<file path="src/rtl/axis_round_robin_mux_pkg.sv">
// Shared types and helpers for the round-robin AXI stream mux.
// Holds the FSM state encoding, counter width and a clog2 constant function.
package axis_round_robin_mux_pkg;

    typedef enum logic {
        IDLE  = 1'b0,
        GRANT = 1'b1
    } state_t;

    localparam int COUNT_WIDTH = 8;

    function automatic int clog2(input int value);
        int r;
        r = 0;
        for (int i = 0; i < 31; i++) begin
            if ((1 << i) < value) begin
                r = i + 1;
            end
        end
        return r;
    endfunction

endpackage

</file>
<file path="src/rtl/axis_round_robin_mux_round_robin_select.sv">
// Round-robin winner search over a request vector.
// Double-width masked priority encoder starting just after the last pointer.
module round_robin_select
    import axis_round_robin_mux_pkg::*;
#(
    parameter int NUM_CHANNELS = 4,
    parameter int CHAN_WIDTH   = 2
) (
    input  logic [NUM_CHANNELS-1:0] i_req,
    input  logic [CHAN_WIDTH-1:0]   i_last,
    output logic [CHAN_WIDTH-1:0]   o_winner,
    output logic                    o_any
);

    localparam int DW2   = 2 * NUM_CHANNELS;
    localparam int IDX_W = clog2(DW2) + 1;

    logic [DW2-1:0] w_dbl;
    logic [DW2-1:0] w_masked;

    // Unroll the requests twice and keep only the window last+1 .. last+N.
    always_comb begin
        w_dbl    = {i_req, i_req};
        w_masked = '0;
        for (int i = 0; i < DW2; i++) begin
            if ((i > int'(i_last)) && (i <= int'(i_last) + NUM_CHANNELS)) begin
                w_masked[i] = w_dbl[i];
            end
        end
    end

    // Lowest set bit of the window is the winner; fold the upper copy back.
    always_comb begin
        logic [IDX_W-1:0] w_idx;
        w_idx    = '0;
        o_any    = 1'b0;
        o_winner = '0;
        for (int i = DW2 - 1; i >= 0; i--) begin
            if (w_masked[i]) begin
                w_idx = IDX_W'(i);
                o_any = 1'b1;
            end
        end
        if (int'(w_idx) >= NUM_CHANNELS) begin
            o_winner = CHAN_WIDTH'(int'(w_idx) - NUM_CHANNELS);
        end else begin
            o_winner = CHAN_WIDTH'(w_idx);
        end
    end

endmodule

</file>
<file path="src/rtl/axis_round_robin_mux.sv">
// Burst-granting round-robin mux of N AXI streams onto one tagged stream.
// Almost-full channels are served first; overflow flags merge into one sticky bit.
module axis_round_robin_mux
    import axis_round_robin_mux_pkg::*;
#(
    parameter int NUM_CHANNELS = 4,
    parameter int DATA_WIDTH   = 8,
    parameter int BURST_LEN    = 8,
    parameter int CHAN_WIDTH   = 2
) (
    input  logic                               clock,
    input  logic                               resetn,
    input  logic [NUM_CHANNELS*DATA_WIDTH-1:0] in_data,
    input  logic [NUM_CHANNELS-1:0]            in_valid,
    output logic [NUM_CHANNELS-1:0]            in_ready,
    input  logic [NUM_CHANNELS-1:0]            in_afull,
    input  logic [NUM_CHANNELS-1:0]            in_overflow,
    output logic [DATA_WIDTH-1:0]              out_data,
    output logic [CHAN_WIDTH-1:0]              out_chan,
    output logic                               out_valid,
    input  logic                               out_ready,
    output logic                               overflow,
    output logic                               busy
);

    localparam logic [COUNT_WIDTH-1:0] LAST_BEAT = COUNT_WIDTH'(BURST_LEN - 1);
    localparam logic [CHAN_WIDTH-1:0]  LAST_RST  = CHAN_WIDTH'(NUM_CHANNELS - 1);

    if (CHAN_WIDTH < clog2(NUM_CHANNELS)) begin : g_bad_chan_width
        $error("CHAN_WIDTH too small for NUM_CHANNELS");
    end
    if (NUM_CHANNELS < 2 || NUM_CHANNELS > 16) begin : g_bad_num_channels
        $error("NUM_CHANNELS out of range 2..16");
    end
    if (BURST_LEN < 1 || BURST_LEN > 255) begin : g_bad_burst_len
        $error("BURST_LEN out of range 1..255");
    end

    state_t                   r_state;
    state_t                   w_state_nxt;
    logic [CHAN_WIDTH-1:0]    r_grant;
    logic [CHAN_WIDTH-1:0]    w_grant_nxt;
    logic [CHAN_WIDTH-1:0]    r_last;
    logic [CHAN_WIDTH-1:0]    w_last_nxt;
    logic [COUNT_WIDTH-1:0]   r_count;
    logic [COUNT_WIDTH-1:0]   w_count_nxt;

    logic [DATA_WIDTH-1:0]    r_out_data;
    logic [CHAN_WIDTH-1:0]    r_out_chan;
    logic                     r_out_valid;
    logic                     r_overflow;

    logic [DATA_WIDTH-1:0]    w_chan_data [NUM_CHANNELS];
    logic                     w_src_valid;
    logic                     w_accept;
    logic                     w_load;
    logic [NUM_CHANNELS-1:0]  w_urg_req;
    logic [CHAN_WIDTH-1:0]    w_urg_win;
    logic                     w_urg_any;
    logic [CHAN_WIDTH-1:0]    w_norm_win;
    logic                     w_norm_any;
    logic [CHAN_WIDTH-1:0]    w_winner;

    for (genvar c = 0; c < NUM_CHANNELS; c++) begin : g_chan_data
        assign w_chan_data[c] = in_data[c*DATA_WIDTH +: DATA_WIDTH];
    end

    assign w_urg_req = in_valid & in_afull;

    round_robin_select #(
        .NUM_CHANNELS (NUM_CHANNELS),
        .CHAN_WIDTH   (CHAN_WIDTH)
    ) u_sel_urgent (
        .i_req    (w_urg_req),
        .i_last   (r_last),
        .o_winner (w_urg_win),
        .o_any    (w_urg_any)
    );

    round_robin_select #(
        .NUM_CHANNELS (NUM_CHANNELS),
        .CHAN_WIDTH   (CHAN_WIDTH)
    ) u_sel_normal (
        .i_req    (in_valid),
        .i_last   (r_last),
        .o_winner (w_norm_win),
        .o_any    (w_norm_any)
    );

    assign w_winner    = w_urg_any ? w_urg_win : w_norm_win;
    assign w_src_valid = in_valid[r_grant];
    assign w_accept    = (r_state == GRANT) && (!r_out_valid || out_ready);
    assign w_load      = w_accept && w_src_valid;

    // Ready goes only to the granted channel and ignores its valid.
    always_comb begin
        in_ready = '0;
        if (w_accept) begin
            in_ready[r_grant] = 1'b1;
        end
    end

    // Arbitrate in IDLE; in GRANT count beats and release on limit or empty source.
    always_comb begin
        w_state_nxt = r_state;
        w_grant_nxt = r_grant;
        w_last_nxt  = r_last;
        w_count_nxt = r_count;
        unique case (r_state)
            IDLE: begin
                if (w_norm_any) begin
                    w_state_nxt = GRANT;
                    w_grant_nxt = w_winner;
                    w_last_nxt  = w_winner;
                    w_count_nxt = '0;
                end
            end
            GRANT: begin
                if (w_load) begin
                    w_count_nxt = r_count + 1'b1;
                end
                if ((w_load && (r_count == LAST_BEAT)) || !w_src_valid) begin
                    w_state_nxt = IDLE;
                end
            end
            default: begin
                w_state_nxt = IDLE;
            end
        endcase
    end

    // FSM, grant pointer, round-robin pointer and beat counter.
    always_ff @(posedge clock or negedge resetn) begin
        if (!resetn) begin
            r_state <= IDLE;
            r_grant <= '0;
            r_last  <= LAST_RST;
            r_count <= '0;
        end else begin
            r_state <= w_state_nxt;
            r_grant <= w_grant_nxt;
            r_last  <= w_last_nxt;
            r_count <= w_count_nxt;
        end
    end

    // Single-entry output register; holds while downstream stalls.
    always_ff @(posedge clock or negedge resetn) begin
        if (!resetn) begin
            r_out_data  <= '0;
            r_out_chan  <= '0;
            r_out_valid <= 1'b0;
        end else if (w_load) begin
            r_out_data  <= w_chan_data[r_grant];
            r_out_chan  <= r_grant;
            r_out_valid <= 1'b1;
        end else begin
            r_out_valid <= r_out_valid && !out_ready;
        end
    end

    // Sticky merge of per-channel overflow flags.
    always_ff @(posedge clock or negedge resetn) begin
        if (!resetn) begin
            r_overflow <= 1'b0;
        end else begin
            r_overflow <= r_overflow | (|in_overflow);
        end
    end

    assign out_data  = r_out_data;
    assign out_chan  = r_out_chan;
    assign out_valid = r_out_valid;
    assign overflow  = r_overflow;
    assign busy      = (r_state == GRANT);

endmodule

</file>
<file path="config.mk">
export PLATFORM = ihp-sg13g2
export DESIGN_NAME = axis_round_robin_mux
export DESIGN_NICKNAME = d
export VERILOG_FILES = /design/src/rtl/axis_round_robin_mux_pkg.sv /design/src/rtl/axis_round_robin_mux_round_robin_select.sv /design/src/rtl/axis_round_robin_mux.sv
export SDC_FILE = /design/constraint.sdc
export NUM_CORES = 1
export LEC_CHECK = 0
export BUFFER_PORTS_ARGS = -buffer_cell sg13g2_buf_2
export CAP_MARGIN = 20
export CORE_MARGIN = 17
export CORE_UTILIZATION = 45
export DETAILED_ROUTE_END_ITERATION = 10
export PLACE_DENSITY = 0.7
export SLEW_MARGIN = 20
export SYNTH_ARGS = -nofsm -noshare
export SYNTH_HDL_FRONTEND = slang
export SYNTH_SLANG_ARGS = --single-unit
</file>
<file path="constraint.sdc">
create_clock -name clock -period 2.3 [get_ports clock]
set_clock_uncertainty 0.05 [all_clocks]
set_input_delay 0.46 -clock clock [delete_from_list [all_inputs] [get_ports clock]]
set_output_delay 0.46 -clock clock [all_outputs]
set_load 0.005 [all_outputs]
</file>
-- Word-level counts from Yosys, hierarchy flattened
Cells that the tools add are included.
- add/sub/neg operators: 4
- multiply operators: 0
- div/mod/pow operators: 0
- order comparisons: 15
- eq/ne operators: 3
- shifts and indexed selects: 0
- muxes and demuxes: 60
- bitwise logic cells: 4
- reductions and logical operators: 16
- operator list (kind ; number):
    4-bit by 32-bit <= comparator with 1-bit output (first input constant) ; 4
    3-bit by 32-bit <= comparator with 1-bit output (first input constant) ; 2
    3-bit two-way mux ; 14
    1-bit two-way mux ; 33
    2-bit by 32-bit <= comparator with 1-bit output (first input constant) ; 1
    8-bit two-way mux ; 4
    8-bit binary-select mux with 2-bit select ; 1
    8-bit one-hot mux with 2 select lines ; 1
    3-bit >= comparator (second input constant) ; 3
    8-bit by 1-bit adder with 8-bit output (second input constant) ; 1
    8-bit by 3-bit equality test with 1-bit output (second input constant) ; 1
    1-bit logical AND ; 8
    2-bit two-way mux ; 3
    2-bit by 3-bit adder with 4-bit output (second input constant) ; 1
    4-bit AND ; 1
    2-bit greater-than comparator (first input constant) ; 2
    4-bit two-way mux ; 1
    2-bit by 1-bit inequality test with 1-bit output (second input constant) ; 2
    2-bit AND reduction ; 2
    4-bit OR reduction ; 1
    2-bit by 1-bit subtractor with 2-bit output (second input constant) ; 2
    1-bit zero test ; 3
    2-bit by 3-bit < comparator with 1-bit output (second input constant) ; 1
    2-bit NOT with 3-bit output ; 1
    other kinds (8) ; 9
- register bits after elaboration: 25
- bits in latches: 0
- memory bits (writable): 0
- memory bits (read-only): 0
- bits of input ports: 47
- output and inout bits: 17
- memories: 0

-- Logic depth before layout (Yosys ltp)
Gate-level depths: netlist (run 1).
- word-level depth: 13
- depth in mapped cells: 7
- mapped depth without buffers: 5

-- Cells and area by module
Synthesis (run 1) repeated with hierarchy kept, for this count alone.
- cell total of the unflattened synthesis: 150
- area total of the unflattened synthesis: 2835.9 µm²
- modules (own cells, without submodules) (module ; instances ; cells an instance ; area each (µm²) ; seq. area each (µm²)):
    axis_round_robin_mux ; 1 ; 120 ; 2534.7 ; 1224.7
    round_robin_select ; 2 ; 15 ; 150.6 ; 0.0

-- Worst setup path after synthesis (run 1)
No wires, ideal clock.
- kind: input to register
- from: input port in_valid[3]
- to: register r_count[7]
- setup time: 0.125 ns
- data arrival time: 1.196 ns
- data required time: 2.125 ns
- setup slack: 0.929 ns
- stages: 7
- buffers on the path: 2
- cells stage by stage: buf_4 > mux4_1 > nand3_1 > buf_4 > nor4_2 > xnor2_1 > nor2_1
- word-level cells in the longest chain between the ends: 10
- ends and longest elaborated chain (element ; line ; text):
    start, declared ; axis_round_robin_mux.sv:14 ; input logic [NUM_CHANNELS-1:0] in_valid,
    1-bit two-way mux ; axis_round_robin_mux_round_robin_select.sv:26 ; if ((i > int'(i_last)) && (i <= int'(i_last) + NUM_CHANNELS)) begin
    1-bit two-way mux (7 in series) ; axis_round_robin_mux_round_robin_select.sv:39 ; if (w_masked[i]) begin
    2-bit by 1-bit inequality test with 1-bit output (no source line) ; n/a ;
    2-bit AND reduction (no source line) * ; n/a ;
    end signal, assigned ; axis_round_robin_mux.sv:143 ; r_count <= w_count_nxt;
    end, declared ; axis_round_robin_mux.sv:45 ; logic [COUNT_WIDTH-1:0] r_count;
Every way passes the cells marked *; elsewhere a longest branch is shown, timed or not. The select of a mux whose other input is x is not followed.
A chain may end at the register's enable or synchronous reset.

-- Worst setup path after layout (run 1)
- from: input port in_valid[1]
- to: register r_count[7]
- word-level cells in the longest chain between the ends: 8
- ends and longest elaborated chain (element ; line):
    1-bit two-way mux ; axis_round_robin_mux_round_robin_select.sv:26
    1-bit two-way mux (5 in series) ; axis_round_robin_mux_round_robin_select.sv:39
    2-bit by 1-bit inequality test with 1-bit output (no source line) ; n/a
    2-bit AND reduction (no source line) * ; n/a
Marks and branches as above.

==> results of run 1 <==
cells by family after synthesis:
logic type / Yosys count / synth area share (%)
AOI/OAI and AO/OA: 28 / 10.1
and+or+nand+nor: 57 / 18.9
DFF: 25 / 45.1
muxes: 18 / 18.6
xor gates and xnor gates: 3 / 1.60
buffers and inverters: 16 / 5.67
layout make-up:
type | count | area share [%]
timing repair buffer | 74 | 19.6
multi-input combinational | 106 | 40.1
clock inverter | 3 | 0.489
sequential | 25 | 36.7
clock buffer | 5 | 2.17
inverter | 6 | 0.978
sequential cells by signal, summed over array words and instances (netlist names):
register	cells
out_data	8
r_count	8
out_chan	2
r_grant	2
r_last	2
busy	1
out_valid	1
overflow	1
critical path, delay by kind of cell:
kind	cells	cell delay, ns
buf+inv	2	0.29
mux	1	0.21
xor+xnor	1	0.13
simple gates	3	0.46
power groups by stage:
stage | Sequential, mW | Clock [mW] | Combinational [mW]
global placement | 0.894 | 0 | 0.648
detailed placement | 0.898 | 0 | 0.666
global route | 0.905 | 0.198 | 0.730
floorplan | 0.857 | 0 | 0.515
finish | 0.888 | 0.179 | 0.662
CTS | 0.891 | 0.182 | 0.668
final timing paths:
kind                                      endpoint  slack [ns]  cells past startpoint
hold / removal             out_chan[1]$_DFFE_PN0P_        0.25                      2
min in group asynchronous   r_count[1]$_DFFE_PN0P_        0.46                      1
hold reg to reg            out_chan[1]$_DFFE_PN0P_        0.25                      2
setup reg to reg            r_count[7]$_DFFE_PN0P_        0.83                      6
setup / recovery            r_count[7]$_DFFE_PN0P_        0.77                      7
max in group asynchronous   r_count[3]$_DFFE_PN0P_        1.25                      3
stage by stage:
step,hold slack [ns],setup slack (ns)
2_1_floorplan,0.220,0.929
3_3_place_gp,0.221,0.632
3_5_place_dp,0.228,0.576
4_1_cts,0.252,0.760
5_1_grt,0.266,0.636
6_report,0.251,0.770
cell usage after synthesis (3+ instances only):
cell / n / area share [%]
dfrbpq_1: 25 / 45
o21ai_1: 16 / 5.3
nand2_1: 11 / 2.9
nand3_1: 11 / 3.7
mux2_1: 9 / 6.0
mux4_1: 9 / 13
nor2_1: 8 / 2.1
a21oi_1: 6 / 2.0
inv_1: 6 / 1.2
and2_1: 5 / 1.7
buf_1: 5 / 1.3
nand2b_1: 4 / 1.3
nor3_1: 4 / 1.3
nor4_1: 4 / 1.6
or2_1: 4 / 1.3
xnor2_1: 3 / 1.6
routing by layer:
| layer | routed length (µm) | GRT usage (%) | part of all wire, % | vias to the layer above |
|---|---|---|---|---|
| Metal1 | - | - | - | 705 |
| Metal2 | 3620 | 19.9 | 58 | 618 |
| Metal3 | 2200 | 8.51 | 36 | 59 |
| Metal4 | 380 | 0.852 | 6.1 | 0 |
| Metal5 | 0 | 0 | 0 | - |
==> results.md, run 1 <==
Worst setup path:
- The timing startpoint of the critical path is in_valid[1].
- The largest individual stage delay along the critical path comes from the cell nand3_1.
- The data required time of the critical path is 2.32 ns.
- In this design, the stage delay of the slowest critical-path cell is 0.27 ns.
- The signal on the critical path passes through buf_2 > mux4_1 > nand3_1 > buf_2 > nor4_2 > xnor2_1 > nor2_1.
- The startpoint identified for the worst register-to-register timing path is r_grant[0]$_DFFE_PN0P_.
- For the worst setup path, the data arrival time is 1.55 ns.
- The classification of the worst setup path is input port to flip-flop.
- The endpoint class of the critical path is a flip-flop.
- The most frequent cell on the critical path is buf_2.
- Along the worst path, the maximum fanout reaches 8.
- The critical path launch point type is an input port.

Clock network:
- The number of H-tree branching levels is 2.
- Clock latency on the worst-skew pair, taken at its later pin, is 0.19 ns.
- Buffers inserted to repair hold after CTS numbered 0.
- Counting the buffers created by CTS gives 5.
- The clock slew at the register clock pins of the worst setup and hold paths is 0.05 ns.
- The number of cells upsized or downsized after cts is 0.
- After clock tree synthesis, the setup repair step added 0 buffers.
- The total number of clock tree sinks is 25.
- The clock passes through at most 2 buffers.
- The TritonCTS clock tree is done.
- In this run the clock root is driven by a buf_4.

Hold path:
- The class of the most critical hold timing path is flip-flop to flip-flop.
- The worst hold path begins at out_chan[1]$_DFFE_PN0P_.

Detailed routing:
- The first TritonRoute pass finished after 4 iterations.
- The average vias per placed instance is 6.31.
- The detailed-route wire length per cell is 28.3 µm.
- After detailed routing, the number of remaining DRC violations is 0.
- The total number of vias is 1382.
- The number of antenna-violating nets in the routed design is 0.
- The starting DRC count in detailed routing is 83.
- The detailed-route wire length is 6200 µm.

Timing:
- The worst-margin pin slew is 0.289 ns.
- Summed over all failing endpoints, the final setup total negative slack is 0 ns.
- The highest achievable clock rate is 654 MHz.
- The max-fanout violation count was 0.
- Setup repair after global routing left no endpoint under its margin.
- Setup violations remaining at the end of the flow were counted as 0.
- The worst-case headroom to the max-slew limit is 88.5%.
- The number of slew-limit violations in the final report came to 0.
- The final hold violation count was 0.
- The final critical path takes up 66.5% of the cycle.
- The final critical path time including I/O delays and setup is 1.53 ns.

Synthesis:
- The post-synthesis cell count is 147.
- The average instance in the mapped netlist occupies 18.5 µm².
- The total nets after synthesis is 194.
- The commonest register cell after synthesis is dfrbpq_1.
- The post-synthesis cell area is 0.00272 mm².
- After synthesis, the netlist uses 27 different library cells.
- The total of flip-flops plus latches after synthesis is 25.
- For this run, the number of Yosys warnings is 1.
- The sequential-to-total area share from yosys stat is 45.1%.

Power:
- Combinational logic burns 38.3% of the power.
- The leakage power summed over all cells is 176 nW.
- Power spread over the standard cell area amounts to 518 mW/mm².
- Summing internal, switching and leakage power gives 1.73 mW.
- The switching power is 0.461 mW.
- The internal portion of total power is 1.27 mW.
- The switching share of power is 26.6%.
- The relative contribution of sequential cells to total power is 51.3%.
- The clock network fraction of total power is 10.4%.
- Across the VDD grid, the largest voltage drop is 2740 µV.

Run status:
- The run finished with clean final reports.

Finish:
- The footprint of the multi-input gates is 0.00134 mm².
- In the final layout, the share of cells above drive strength 1 is 32.0%.
- The final-layout fill cell count is 317.
- For this run, the share of the core covered by cells in the final layout is 57.1%.
- In the layout the commonest cells are 64 x buf_2, 25 x dfrbpq_1, 16 x o21ai_1, 11 x nand3_1, 11 x nand2_1.
- Registers take 0.00122 mm².
- The total inserted antenna cells is 0.
- The commonest non-fill, non-tap cell in the layout is buf_2.
- Compared with the post-synthesis result, the final layout area differs by 22.8%.
- The filler-free cell count of the finished design is 219.
- The final instance area is 0.00334 mm².
- The number of nets in the final layout is 265.

Floorplanning:
- The total area inside the core boundary comes to 0.00584 mm².
- The row count is 20.
- The tap cell instance count is 0.
- The floorplan step set the die width to 112 µm.
- For this configuration, the core starts out at a cell density of 46.5%.
- The floorplan step defined a die boundary enclosing 0.0125 mm².
- From bottom edge to top edge, the die measures 112 µm.
- The count of pins on the block boundary is 64.

Global routing:
- The number of antenna violations at the first check in global routing came to 0.
- Summed over all layers, the global routing overflow is 0.
- The number of global-route vias before repair came to 1409.
- Entering global routing, the biggest net connects 9 pins.
- The global-route wire length before repair is 9500 µm.
- For this run, the total global-route usage over all layers was measured as 6.91%.

Placement:
- The placed wire-length estimate is 5170 µm.
- The number of placed cells counting well taps is 211.
- The total cell area at the placement stage is 0.00325 mm².
- The final weighted congestion in routability-driven placement is 0.515.
- The count of buffers added on input and output ports is 63.

Flow run:
- Across the run, the number of max-cap violations was 0.
Power figures use the tool's default switching activity.
==> inputs of run 2 (changes only) <==
==> constraint.sdc (replaced) <==
create_clock -name clock -period 1.5 [get_ports clock]
set_clock_uncertainty 0.05 [all_clocks]
set_input_delay 0.3 -clock clock [delete_from_list [all_inputs] [get_ports clock]]
set_output_delay 0.3 -clock clock [all_outputs]
set_load 0.005 [all_outputs]
==> run 2 against run 1 <==
Net effect: core utilization up 0.99 points; clock power up 51%; final cell count is 3.2% higher; combinational power up 62%; largest cell class unchanged; sequential cell count did not move; critical path depth shrank 3; setup slack lost 0.64 ns; global-route usage fell by 0.092 points; power is 55% higher; cell area increased by 1.7%.
==> results.md, run 2 (same netlist as run 1, synthesis figures left out) <==
Floorplanning:
- The count of pins on the block boundary came to 64 (unchanged).
- The die height came to 112 µm (unchanged).
- The row count is 20 (unchanged).
- The initial core utilization was 46.5% (unchanged).
- The total die area is 0.0125 mm² (unchanged).
- The placeable core region is 0.00584 mm² (unchanged).
- The tap cell instance count was 0 (unchanged).
- The chip width was 112 µm (unchanged).

Timing:
- Based on the critical path, the design can be clocked at up to 728 MHz.
- The worst-case headroom to the max-slew limit is 89.2% (+0.74 points).
- The max-fanout violation count was 0 (unchanged).
- The number of slew-limit violations in the final report is 0 (unchanged).
- The final worst-path cycle share is 91.5%.
- The final sum of negative setup slack is 0 ns (unchanged).
- The worst-margin pin slew is 0.270 ns (-0.0186 ns).
- Setup repair after global routing left no endpoint under its margin.
- The number of failing setup endpoints in the final timing report is 0 (unchanged).
- The final critical path time including I/O delays and setup is 1.37 ns.
- The final hold violation count came to 0 (unchanged).

Clock network:
- The number of H-tree branching levels is 2 (unchanged).
- The root buffer cell is buf_4.
- The number of cells upsized or downsized after cts was 0 (unchanged).
- The total number of clock tree sinks is 25 (unchanged).
- The clock latency on the worst-skew pair was 0.19 ns (about the same).
- The clock slew at the register clock pins of the worst setup and hold paths was 0.05 ns (about the same).
- The post-CTS setup-driven buffer insertion count came to 0 (unchanged).
- TritonCTS built the clock tree.
- The number of CTS-inserted buffers was 5 (unchanged).
- The clock tree buffer depth is 2 (unchanged).
- The cts-stage hold buffer count is 0 (unchanged).

Hold path:
- The class of the most critical hold timing path is input port to flip-flop.
- The depth of the worst hold-timing path came to 2 (unchanged).

Detailed routing:
- The detailed-route wire length per cell is 27.2 µm (-4.0%).
- The total number of vias came to 1389 (+0.51%).
- The count of TritonRoute iterations in the first routing pass is 4 (unchanged).
- The starting DRC count in detailed routing is 115 (+39%).
- The detailed-route wire length came to 6150 µm (-0.92%).
- The number of antenna-violating nets in the routed design is 0 (unchanged).
- The average vias per placed instance is 6.15 (-2.6%).
- The remaining routing DRC violations was 0 (unchanged).

Global routing:
- The number of antenna violations at the first check in global routing came to 0 (unchanged).
- The global-route wire length before repair was 9340 µm (-1.7%).
- The number of global-route vias before repair is 1370 (-2.8%).
- The total grt overflow was 0 (unchanged).
- The maximum number of pins on one net before global-route repair is 9 (unchanged).
- The global routing usage summed across all routing layers is 6.82% (-0.092 points).

Power:
- The leakage power summed over all cells is 172 nW (-2.1%).
- The power density over the cells is 791 mW/mm² (+53%).
- The total power is 2.69 mW (+55%).
- The largest voltage drop on the vdd net was 5220 µV (+90%).

Placement:
- The number of placed cells counting well taps is 218 (+3.3%).
- The final weighted congestion in routability-driven placement is 0.492 (-4.4%).
- The total cell area at the placement stage is 0.00331 mm² (+1.8%).
- The number of port buffers is 63 (unchanged).
- The placed wire-length estimate is 5200 µm (+0.72%).

Finish:
- The filler-free cell count of the finished design is 226 (+3.2%).
- The final instance area is 0.00340 mm² (+1.7%).
- The library cell used most frequently in the layout, excluding fill and tap cells, is buf_2.
- The area growth from synthesis to layout is 25.0%.
- The fraction of layout instances using a drive strength above 1 came to 31.4% (-0.55 points).
- Leaving out fill and tap cells, the most frequent cells in the layout are 64 x buf_2, 25 x dfrbpq_1, 16 x o21ai_1, 16 x buf_1.
- The number of nets in the final layout is 272 (+2.6%).
- The total inserted antenna cells came to 0 (unchanged).

Flow run:
- The max-capacitance violation count is 0 (unchanged).

Worst setup path:
- The worst endpoint data arrival time is 1.02 ns (-0.53 ns).
- The count of cells along the worst register-to-register path came to 4 (-2).
- The worst setup path is of the flip-flop to output pin kind.
- The data required time of the critical path came to 1.15 ns (-1.17 ns).
- The worst setup path is launched from a flip-flop.
- The peak fanout along the critical path is 8 (unchanged).
- The worst setup path is captured at an output pin.

Run status:
- The run finished with clean final reports.
## run 2: cell count changes in the layout (fill, tap and decap cells not counted), sizes merged
cell | previous run | this run
buf | 79 | 86
## run 2: metrics by stage
step	hold slack (ns)	utilization, %	setup WS (ns)
after CTS	0.211	58.1	0.115
after detailed placement	0.229	56.6	0.118
after floorplan	0.220	-	0.289
after global placement	0.229	56.6	0.155
final	0.218	58.1	0.127
after global routing	0.210	58.1	0.0592
## run 2: area by class of cell
class | count | area, µm²
fill | 326 | 2450
clock inverter | 3 | 16.3
inverter | 6 | 32.7
sequential | 25 | 1220
timing repair buffer | 81 | 711
multi-input combinational | 106 | 1340
clock buffer | 5 | 72.6
## run 2: critical path, cell delays in order (launching register included)
cell	delay, ns
dfrbpq_1	0.22
buf_1	0.17
buf_1	0.26
nor3_1	0.09
buf_2	0.10
## run 2: final timing paths
| kind | endpoint | start | slack, ns |
|---|---|---|---|
| hold reg to reg | out_chan[1]$_DFFE_PN0P_ | out_chan[1]$_DFFE_PN0P_ | 0.24 |
| min in group asynchronous | r_last[1]$_DFFE_PN1P_ | resetn | 0.29 |
| setup / recovery | in_ready[0] | r_grant[0]$_DFFE_PN0P_ | 0.13 |
| setup reg to reg | out_data[5]$_DFFE_PN0P_ | r_grant[0]$_DFFE_PN0P_ | 0.28 |
| max in group asynchronous | r_count[5]$_DFFE_PN0P_ | resetn | 0.84 |
| hold / removal | overflow$_DFF_PN0_ | in_overflow[0] | 0.22 |
## run 2: per-layer routing
metal / global-route usage (%) / vias to the layer above / routed length, µm
Metal5: 0 / - / 0
Metal4: 0.0387 / 0 / 218
Metal3: 8.45 / 35 / 2160
Metal2: 20.3 / 632 / 3770
Metal1: - / 722 / -
## run 2: report_power, final
group	internal [mW]	switching (mW)
sequential	1.23	0.118
clock	0.129	0.142
combinational	0.610	0.456
total	1.97	0.716
==> inputs of run 3 (changes only) <==
--- a/config.mk
+++ b/config.mk
@@ -8,9 +8,9 @@
 export BUFFER_PORTS_ARGS = -buffer_cell sg13g2_buf_2
 export CAP_MARGIN = 20
 export CORE_MARGIN = 17
-export CORE_UTILIZATION = 45
+export CORE_UTILIZATION = 54
 export DETAILED_ROUTE_END_ITERATION = 10
-export PLACE_DENSITY = 0.7
+export PLACE_DENSITY = 0.83
 export SLEW_MARGIN = 20
 export SYNTH_ARGS = -nofsm -noshare
 export SYNTH_HDL_FRONTEND = slang
==> constraint.sdc (replaced) <==
create_clock -name clock -period 1.75 [get_ports clock]
set_clock_uncertainty 0.05 [all_clocks]
set_input_delay 0.35 -clock clock [delete_from_list [all_inputs] [get_ports clock]]
set_output_delay 0.35 -clock clock [all_outputs]
set_load 0.005 [all_outputs]
==> run 3 against run 2 <==
Net effect: critical path depth decreased by 1; sequential share of layout area increased by 0.31 points; non-clock buffer count decreased by 5; sequential power decreased by 14%; worst hold slack improved by 0.026 ns; combinational power decreased by 15%; highest routed layer unchanged.
==> results.md, run 3 (same netlist as run 1, synthesis figures left out) <==
Finish:
- The library cells used most frequently in the layout, excluding fill and tap cells, are 63 x buf_2, 25 x dfrbpq_1, 16 x o21ai_1, 12 x buf_1.
- The library cell used most frequently in the layout, excluding fill and tap cells, is buf_2.
- The fraction of layout instances using a drive strength above 1 came to 31.7% (+0.26 points).
- The number of nets in the final layout is 267 (-1.8%).
- The footprint of the multi-input gates came to 0.00134 mm² (unchanged).
- The filler-free cell count of the finished design is 221 (-2.2%).
- The total area of sequential cells is 0.00122 mm² (unchanged).
- The final-layout fill cell count came to 235 (-28%).
- The layout-stage area growth over the synthesis result is 23.9%.
- The total inserted antenna cells came to 0 (unchanged).

Floorplanning:
- The placeable core region is 0.00480 mm² (-18%).
- The initial core utilization is 56.6% (+10 points).
- The count of pins on the block boundary is 64 (unchanged).
- The chip width is 105 µm (-6.1%).
- The row count is 18 (-10%).
- The total die area was 0.0110 mm² (-12%).
- The die height is 105 µm (-6.1%).
- The tap cell instance count is 0 (unchanged).

Global routing:
- The global-route wire length before repair is 9240 µm (-1.1%).
- The number of antenna violations at the first check in global routing was 0 (unchanged).
- The total grt overflow was 0 (unchanged).
- The maximum number of pins on one net before global-route repair was 9 (unchanged).
- The number of global-route vias before repair is 1380 (+0.73%).
- The global routing usage summed across all routing layers was 7.67% (+0.86 points).

Timing:
- The final sum of negative setup slack came to 0 ns (unchanged).
- The final hold violation count was 0 (unchanged).
- The worst-margin pin slew is 0.281 ns (+0.0104 ns).
- Setup repair after global routing left no endpoint under its margin.
- The smallest clock period supported by the final layout is computed as 1.37 ns.
- The number of slew-limit violations in the final report is 0 (unchanged).
- The highest achievable clock rate is 731 MHz.
- The max-fanout violation count came to 0 (unchanged).
- The worst-case headroom to the max-slew limit was 88.8% (-0.41 points).
- The tightest hold margin is 0.243 ns (+0.0257 ns).
- The final worst-path cycle share is 78.2%.
- The number of failing setup endpoints in the final timing report is 0 (unchanged).

Power:
- The power density over the cells is 684 mW/mm² (-13%).
- The leakage power summed over all cells is 111 nW (-35%).
- The largest voltage drop on the vdd net was 3200 µV (-39%).

Clock network:
- The number of H-tree branching levels is 2 (unchanged).
- The TritonCTS clock tree is done.
- The number of cells upsized or downsized after cts is 0 (unchanged).
- The post-CTS setup-driven buffer insertion count is 0 (unchanged).
- The clock latency on the worst-skew pair is 0.19 ns (about the same).
- The number of CTS-inserted buffers is 5 (unchanged).
- The total number of clock tree sinks is 25 (unchanged).
- The cts-stage hold buffer count is 0 (unchanged).
- The clock slew at the register clock pins of the worst setup and hold paths is 0.05 ns (about the same).
- The tree is rooted in a buf_4.
- The clock tree buffer depth came to 2 (unchanged).

Worst setup path:
- The peak per-stage delay on the critical path is 0.29 ns (+0.03 ns).
- The critical path goes through buf_1 > nor3_1 > buf_2.
- The endpoint class of the critical path is an output pin.
- The critical path launch point type is a flip-flop.
- The data required time of the critical path is 1.35 ns (+0.20 ns).
- The slowest stage of the critical path is the buf_1 cell.
- The peak fanout along the critical path was 8 (unchanged).
- The worst endpoint data arrival time was 0.97 ns (-0.05 ns).
- The classification of the worst setup path is flip-flop to output pin.

Detailed routing:
- The Metal2 wire length is 3500 µm (-7.2%).
- The detailed-route wire length per cell is 27.8 µm (+2.1%).
- The number of antenna-violating nets in the routed design is 0 (unchanged).
- The count of TritonRoute iterations in the first routing pass is 4 (unchanged).
- The remaining routing DRC violations is 0 (unchanged).
- The total number of vias was 1404 (+1.1%).
- The detailed-route wire length came to 6140 µm (-0.16%).
- The total length of routed Metal3 wires came to 2310 µm (+7.1%).
- The average vias per placed instance was 6.35 (+3.4%).
- The wire length on Metal4 is 325 µm (+49%).
- The starting DRC count in detailed routing is 110 (-4.3%).

Placement:
- The number of port buffers was 63 (unchanged).
- The number of placed cells counting well taps is 213 (-2.3%).
- The placed wire-length estimate is 5170 µm (-0.66%).
- The final weighted congestion in routability-driven placement is 0.490 (-0.43%).

Run status:
- The run finished with clean final reports.

Hold path:
- The class of the most critical hold timing path is flip-flop to flip-flop.

Flow run:
- The max-capacitance violation count is 0 (unchanged).
==> run 3: cell count changes in the layout (fill, tap and decap cells not counted) <==
cell	previous run	this run
buf_1	16	12
buf_4	6	5
buf_8	0	1
buf_2	64	63
==> run 3: worst max-delay path, delay by kind of cell (launching register included) <==
kind,cells,cell delay (ns)
DFF,1,0.28
buffers and inverters,2,0.39
and+or+nand+nor,1,0.10
==> run 3: per-layer routing <==
layer	global-route usage (%)	up-vias	part of all wire, %
Metal5	0	-	0
Metal1	-	710	-
Metal2	21.3	642	57
Metal4	0.757	0	5.3
Metal3	10.2	52	38
==> run 3: path summary, 6_finish.rpt <==
path	startpoint	to	slack [ns]	depth (start not counted)
worst min register to register	out_chan[0]$_DFFE_PN0P_	out_chan[0]$_DFFE_PN0P_	0.24	2
worst min-delay path	out_chan[0]$_DFFE_PN0P_	out_chan[0]$_DFFE_PN0P_	0.24	2
worst max-delay path	r_grant[1]$_DFFE_PN0P_	in_ready[1]	0.38	3
max in group asynchronous	resetn	r_count[3]$_DFFE_PN0P_	0.91	3
worst max register to register	r_grant[0]$_DFFE_PN0P_	out_data[1]$_DFFE_PN0P_	0.42	5
min in group asynchronous	resetn	out_data[3]$_DFFE_PN0P_	0.33	1
==> run 3: cell type report <==
class | count | area share [%]
Clock buffer | 5 | 2.16
Clock inverter | 3 | 0.485
Inverter | 6 | 0.970
Multi-Input combinational cell | 106 | 39.8
Sequential cell | 25 | 36.4
Timing Repair Buffer | 76 | 20.3
==> run 3: report_power, final <==
part / switching, mW / total [mW] / internal, mW
Clock: 0.121 / 0.231 / 0.111
Combinational: 0.387 / 0.909 / 0.522
Sequential: 0.110 / 1.16 / 1.05
Total: 0.617 / 2.30 / 1.69
==> run 3: through the flow <==
stage          util, %  area, µm²  total power [mW]  setup slack (ns)
2_1_floorplan        -       2720              1.80             0.489
3_3_place_gp      68.3       3280              2.04             0.335
3_5_place_dp      68.3       3280              2.08             0.289
4_1_cts           70.1       3370              2.31             0.367
5_1_grt           70.1       3370              2.44             0.303
6_report          70.1       3370              2.30             0.381
